$ cat src/rtl/mvu_jobctl.sv
// Job sequencer for the MVU address generators: accepts a job, clears the AGU, issues
// cfg_cycles enables, drains the pipeline, reports done. Optional perf counters: MVU_JOBCTL_PERF_EN.
module mvu_jobctl #(
    parameter int BPREC = 6,
    parameter int BCNT  = 24,
    parameter int BOCNT = 16,
    parameter int DRAIN = 4
) (
    input  logic             clk,
    input  logic             rst,
    input  logic             start,
    output logic             ready,
    input  logic [BCNT-1:0]  cfg_cycles,
    input  logic [BPREC-1:0] cfg_iprec,
    input  logic [BPREC-1:0] cfg_wprec,
    input  logic             abort,
    input  logic             stall,
    input  logic             acc_done,
    output logic             agu_clr,
    output logic             agu_en,
    output logic [BPREC-1:0] iprecision,
    output logic [BPREC-1:0] wprecision,
    output logic             busy,
    output logic             done,
    output logic             aborted,
    output logic [BOCNT-1:0] nacc
`ifdef MVU_JOBCTL_PERF_EN
    ,
    output logic [BCNT-1:0]  stall_cnt,
    output logic [BCNT-1:0]  run_cnt
`endif
);

    typedef enum logic [2:0] {
        S_IDLE,
        S_CLEAR,
        S_RUN,
        S_DRAIN,
        S_DONE
    } state_t;

    localparam logic [3:0] DRAIN_LOAD = 4'(DRAIN - 1);

    state_t          state;
    logic [BCNT-1:0] remaining;
    logic [3:0]      drain_cnt;
    logic            run;
    logic            step;
    logic            accept;

    // The only combinational output path: stall gates the registered run flag.
    assign step   = run & ~stall;
    assign agu_en = step;
    assign accept = start & ready;

    always_ff @(posedge clk or posedge rst) begin
        if (rst) begin
            state      <= S_IDLE;
            ready      <= 1'b1;
            busy       <= 1'b0;
            agu_clr    <= 1'b0;
            run        <= 1'b0;
            done       <= 1'b0;
            aborted    <= 1'b0;
            remaining  <= '0;
            drain_cnt  <= '0;
            iprecision <= '0;
            wprecision <= '0;
        end else begin
            done <= 1'b0;
            case (state)
                S_IDLE: begin
                    if (accept) begin
                        iprecision <= cfg_iprec;
                        wprecision <= cfg_wprec;
                        remaining  <= cfg_cycles;
                        aborted    <= 1'b0;
                        ready      <= 1'b0;
                        busy       <= 1'b1;
                        agu_clr    <= 1'b1;
                        state      <= S_CLEAR;
                    end
                end
                S_CLEAR: begin
                    agu_clr <= 1'b0;
                    if (abort || remaining == '0) begin
                        aborted   <= abort;
                        drain_cnt <= DRAIN_LOAD;
                        state     <= S_DRAIN;
                    end else begin
                        run   <= 1'b1;
                        state <= S_RUN;
                    end
                end
                S_RUN: begin
                    if (step) begin
                        remaining <= remaining - BCNT'(1);
                    end
                    // An abort coinciding with the last step still lets that step out.
                    if (abort || (step && remaining == BCNT'(1))) begin
                        if (abort) begin
                            aborted <= 1'b1;
                        end
                        run       <= 1'b0;
                        drain_cnt <= DRAIN_LOAD;
                        state     <= S_DRAIN;
                    end
                end
                S_DRAIN: begin
                    if (abort) begin
                        aborted <= 1'b1;
                    end
                    if (drain_cnt == '0) begin
                        done  <= 1'b1;
                        state <= S_DONE;
                    end else begin
                        drain_cnt <= drain_cnt - 4'd1;
                    end
                end
                S_DONE: begin
                    ready <= 1'b1;
                    busy  <= 1'b0;
                    state <= S_IDLE;
                end
                default: begin
                    ready   <= 1'b1;
                    busy    <= 1'b0;
                    agu_clr <= 1'b0;
                    run     <= 1'b0;
                    state   <= S_IDLE;
                end
            endcase
        end
    end

    always_ff @(posedge clk or posedge rst) begin
        if (rst) begin
            nacc <= '0;
        end else if (accept) begin
            nacc <= '0;
        end else if (busy && acc_done && nacc != '1) begin
            nacc <= nacc + BOCNT'(1);
        end
    end

`ifdef MVU_JOBCTL_PERF_EN
    // run_cnt starts at 1 so the accept cycle itself is included.
    always_ff @(posedge clk or posedge rst) begin
        if (rst) begin
            stall_cnt <= '0;
            run_cnt   <= '0;
        end else if (accept) begin
            stall_cnt <= '0;
            run_cnt   <= BCNT'(1);
        end else begin
            if (run && stall && stall_cnt != '1) begin
                stall_cnt <= stall_cnt + BCNT'(1);
            end
            if (busy && run_cnt != '1) begin
                run_cnt <= run_cnt + BCNT'(1);
            end
        end
    end
`endif

endmodule
$ cat config.mk
export PLATFORM = asap7
export DESIGN_NAME = mvu_jobctl
export DESIGN_NICKNAME = d
export VERILOG_FILES = /design/src/rtl/mvu_jobctl.sv
export SDC_FILE = /design/constraint.sdc
export NUM_CORES = 1
export LEC_CHECK = 0
export ABC_AREA = 1
export BUFFER_PORTS_ARGS = -buffer_cell BUFx3_ASAP7_75t_R
export CORE_ASPECT_RATIO = 0.8
export CORE_MARGIN = 1
export CORE_UTILIZATION = 30
export CORNER = TC
export CTS_CLUSTER_DIAMETER = 5
export DETAILED_ROUTE_END_ITERATION = 6
export HOLD_SLACK_MARGIN = 6.0
export MAX_ROUTING_LAYER = M5
export SLEW_MARGIN = 40
export SYNTH_ARGS = -nofsm -noshare
export SYNTH_HDL_FRONTEND = slang
export SYNTH_SLANG_ARGS = --single-unit
$ cat constraint.sdc
# times in ps, capacitances in fF
create_clock -name clk -period 530 [get_ports clk]
set_input_delay 79.5 -clock clk [delete_from_list [all_inputs] [get_ports clk]]
set_output_delay 79.5 -clock clk [all_outputs]
set_load 1 [all_outputs]
## Word level (Yosys, flattened, before mapping)

Index checks and enable logic that the tools add are counted.

- Bits in registers: 65
- Bits of input ports: 42
- Output and inout bits: 34
- Word-level logic and storage cells: 85

- Add/sub/neg operators: 3
- Equal/unequal tests: 13
- Muxes and demuxes: 28
- Bitwise gates (word level): 6
- Reductions and logical operators: 23

Operators by type and width:

| operator | count |
|---|---|
| 24-bit 2-to-1 mux | 2 |
| 24-bit case mux with 2 select lines | 1 |
| 16-bit 2-to-1 mux | 2 |
| 24-bit by 1-bit equality test with 1-bit output, second input constant | 1 |
| 24-bit zero test | 1 |
| 24-bit by 1-bit subtractor with 24-bit output, second input constant | 1 |
| 16-bit by 1-bit adder with 16-bit output, second input constant | 1 |
| 16-bit != test, second input constant | 1 |
| 2-bit != test, second input constant | 7 |
| 4-bit 2-to-1 mux | 3 |
| 3-bit case mux with 4 select lines | 1 |
| 4-bit case mux with 3 select lines | 1 |
| 1-bit 2-to-1 mux | 10 |
| 3-bit 2-to-1 mux | 3 |
| 3-bit AND reduction | 3 |
| 3-bit OR reduction | 3 |
| 4-bit AND reduction | 2 |
| 3-bit by 2-bit equality test with 1-bit output, second input constant | 2 |
| 1-bit case mux with 2 select lines | 3 |
| 2-bit AND reduction | 3 |
| 4-bit zero test | 1 |
| 1-bit NOT | 4 |
| 1-bit case mux with 4 select lines | 1 |
| 2-bit nonzero test | 2 |
| 10 further kinds | 14 |

## Depth between registers and ports, before layout

- Depth after elaboration: 6
- Depth in mapped cells: 10

## Least setup slack after synthesis

OpenSTA, ideal clock, no wires.

- Path type: register -> register
- From: register nacc[1]
- To: register nacc[14]
- Library setup time: 26.6 ps
- Data arrival time: 289.5 ps
- Slack: 213.9 ps
- Cell stages (with the launch flop): 9
- Buffers on the path: 0
- Period minus slack after synthesis: 316.1 ps
- Cells stage by stage: DFFASRHQNx1 -> NOR2x2 -> NAND2x2 -> NOR2x2 -> NAND2x2 -> NOR2x2 -> AOI21x1 -> NAND2x2 -> OAI22x1

- Cells in the longest elaborated chain, start to end: 3
- Elaborated cells between the ends (all ways): 6
- Those cells by class: add/sub (1); eq/ne (1); mux (2); reduce/logical (2)

Ends and longest elaborated chain:

| what | line | source |
|---|---|---|
| start, declared | 26 | `output logic [BOCNT-1:0] nacc` |
| start signal, assigned | 142 | `nacc <= nacc + BOCNT'(1);` |
| 16-bit by 1-bit adder with 16-bit output or 16-bit != test (tied branches) | 142, 141 |  |
| 16-bit 2-to-1 mux or 1-bit logical AND (tied branches) | 141 | `end else if (busy && acc_done && nacc != '1) begin` |
| 16-bit 2-to-1 mux or 2-bit nonzero test (tied branches) | - |  |

Parallel ways exist; a longest one is shown, timed or not. The select of a mux whose other input is x is not followed.
A chain may end at the register's enable or synchronous reset.

## Final worst setup path

- From: register state[2]
- To: register remaining[20]

- Cells in the longest elaborated chain, start to end: 3
- Elaborated cells between the ends (all ways): 7
- Those cells by class: eq/ne (3); mux (1); reduce/logical (3)

Ends and longest elaborated chain:

| what | line | source |
|---|---|---|
| start, declared | 44 | `state_t state;` |
| start signal, assigned | 58 | `state <= S_IDLE;` |
| start signal, assigned | 81 | `state <= S_CLEAR;` |
| start signal, assigned | 89 | `state <= S_DRAIN;` |
| 3-bit by 2-bit equality test with 1-bit output or 3-bit zero test (tied branches) | 71 | `case (state)` |
| 2-bit != test (no source line) or 2-bit nonzero test (tied branches) | - |  |
| 3-bit AND reduction (no source line) | - |  |
| end signal, assigned | 76 | `remaining <= cfg_cycles;` |
| end signal, assigned | 97 | `remaining <= remaining - BCNT'(1);` |
| end, declared | 45 | `logic [BCNT-1:0] remaining;` |

Parallel ways exist; a longest one is shown, timed or not.

==> metrics.cfg <==
[sta]
maxSlewViolCount=0
fmax_mhz=2333
final-setup-viol-count=0
finalHoldViolCount=0
min_period_ps=428.7
tightest_slew_ps=174.1
max-slew-margin-rel=0.4561
fin_ws_ps=101.3
rsz0062_at_grt=false
tns_ps=0
finClkSkew_ps=4.742
finalCritPeriodShare=0.8089

[clock_tree]
clk_pin_slew_worst_paths_ps=25
cts_setup_buffers=0
insertion_delay_ps=64
clockBufferDepth=2
root_buffer=BUFx4
cts-buffers-inserted=9
h-tree-depth=3
ctsResizeCount=0
cts_tree=done
cts_hold_buf=0
numClockSinks=65

[synthesis]
synth-seq-cells=65
synth_ff_type=DFFASRHQNx1
avgSynthCellArea_um2=0.1311
async_flop_share=1.000
synth.distinct_cells=31
ys_warn_count=1
syn_inst=464
yosysSeqAreaShare=0.4052
syn_area_um2=60.81

[worst_setup_path]
end_kind=register
arrival_ps=472
crit_required_ps=573
crit_path_start_kind=register
critical_path_class=reg2reg
cp_max_fo=24

[routing]
wl_m2_um=566
drt-initial-drc-count=19
wl_per_cell_um=1.807
dr.pass1.iters=2
vias_per_cell=6.250
wl_m4_um=106
dr_wl_m3_um=562
finalWirelength_um=1274
drc_errors=0
ant_nets=0
vias=4406

[global_route]
grt_max_degree=40
grt_first_pass_wirelength_um=2034
grt-ovfl-total=0
grt_use_total=0.07814
grt_pass1_vias=4105

[pwr]
swShare=0.4490
p_clk_frac=0.147
peakVddDrop_mv=3.400
seq_power_share=0.332
internal_power_mw=0.4132
power_mw=0.7501
leakagePower_nw=53.91
p_sw_mw=0.3368
power.density_mw_per_mm2=10070
pwr-share-comb=0.521

[final_layout]
num_antenna_cells=0
n_fill_cell=953
final_cell_mix=BUFx3 (79), INVx1 (74), DFFASRHQNx1 (65), TIEHIx1 (65), NAND2x1 (58)
stdcell_count=705
syn2layout_area_growth_pct=22.46
layout_commonest_cell=BUFx3
multiInputGateArea_um2=31.43
stdcell_area_um2=74.47
seq_area_um2=24.64
fin_nets=650
drive_gt1_frac=0.2561

[floorplanning]
initial_core_util=0.3084
pin_count=76
coreArea_um2=197.2
dieArea_um2=264.0
die_y_um=14.73
rows=46
dieWidth_um=17.92

[placed_design]
gp_congestion=0.5677
dpl.cell_count=687
place_area_um2=72.24
dp_slack_ps=99.19
dp_hpwl_um=964.7
io_buffers=75

[worst_hold_path]
hp-class=in2async

[flow_run]
max_cap_viol_count=0

[run_status]
status=finished, final reports clean

==> worst paths after layout <==
kind / startpoint / endpoint / slack, ps / cells after the start
worst min-delay path: rst / remaining[9] / 16 / 2
worst max register to register: state[2] / remaining[20] / 101 / 9
worst max-delay path: state[2] / remaining[20] / 101 / 9
worst min register to register: nacc[14] / nacc[14] / 56 / 1
max in group asynchronous: rst / nacc[3] / 377 / 5
min in group clk: cfg_cycles[0] / remaining[0] / 32 / 3
==> area by class of cell <==
type	count	area share
timing repair buffer	82	0.1010
sequential	65	0.3309
tap	92	0.03602
multi-input combinational	305	0.4221
inverter	80	0.04816
clock buffer	11	0.01782
tie	65	0.03818
clock inverter	5	0.005873
==> power groups by stage <==
stage,logic (mW),registers (mW),clock network [mW]
floorplan,0.327,0.244,0
global placement,0.388,0.253,0
detailed placement,0.391,0.253,0
CTS,0.392,0.250,0.112
global route,0.414,0.253,0.117
finish,0.391,0.249,0.110
==> registers in the layout, summed over array words and instances, names as in the netlist <==
| signal | flops |
|---|---|
| drain_cnt | 4 |
| remaining | 24 |
| state | 3 |
| nacc | 16 |
| agu_clr | 1 |
| done | 1 |
| iprecision | 6 |
| run | 1 |
| wprecision | 6 |
| ready | 1 |
| aborted | 1 |
| busy | 1 |
==> synthesized netlist by cell type (5+ instances only) <==
| library cell | number | area [µm²] |
|---|---|---|
| OAI21x1 | 38 | 4.432 |
| AO21x1 | 32 | 2.799 |
| AND3x1 | 22 | 1.925 |
| OR2x2 | 5 | 0.4374 |
| NAND3x1 | 8 | 1.283 |
| INVx1 | 75 | 3.281 |
| BUFx2 | 9 | 0.6561 |
| OA21x2 | 15 | 1.531 |
| XOR2x2 | 8 | 1.283 |
| NOR2x1 | 48 | 4.199 |
| INVx2 | 5 | 0.2916 |
| AND2x2 | 14 | 1.225 |
| OAI22x1 | 10 | 1.458 |
| AOI21x1 | 25 | 2.916 |
| DFFASRHQNx1 | 65 | 24.64 |
| NAND2x1 | 58 | 5.074 |
==> kinds of logic (layout without fill, tap and decap cells) <==
| logic type | Yosys count | in the layout | synth area share |
|---|---|---|---|
| AND/OR/NAND/NOR | 170 | 170 | 0.2630 |
| AO/OA/AOI/OAI | 125 | 125 | 0.2275 |
| buffers and inverters | 93 | 178 | 0.07720 |
| flip-flops | 65 | 65 | 0.4052 |
| XOR/XNOR | 10 | 10 | 0.02637 |
| other | 1 | 65 | 0.0007193 |
==> metal layers <==
layer,global-route usage,vias to the layer above,share of wire
M1,-,1706,-
M2,0.1492,2436,0.44
M3,0.1078,225,0.44
M4,0.02186,39,0.083
M5,0.01589,0,0.031
M6,-,0,0
M7,-,-,0
==> worst max-delay path, stage by stage (launching register included) <==
cell and delay, ps:
DFFASRHQNx1 83, INVx1 31, NOR2x1 61, AND2x2 44
AOI21x1 11, BUFx3 37, INVx2 66, OA21x2 40
OAI21x1 13, OAI21x1 12
==> metrics by stage <==
stage	util	hold WS, ps
global route	0.3777	13.61
detailed placement	0.3664	56.54
CTS	0.3753	29.38
global placement	0.3664	55.94
finish	0.3777	16.17
floorplan	-	54.05
Power figures use the tool's default switching activity.
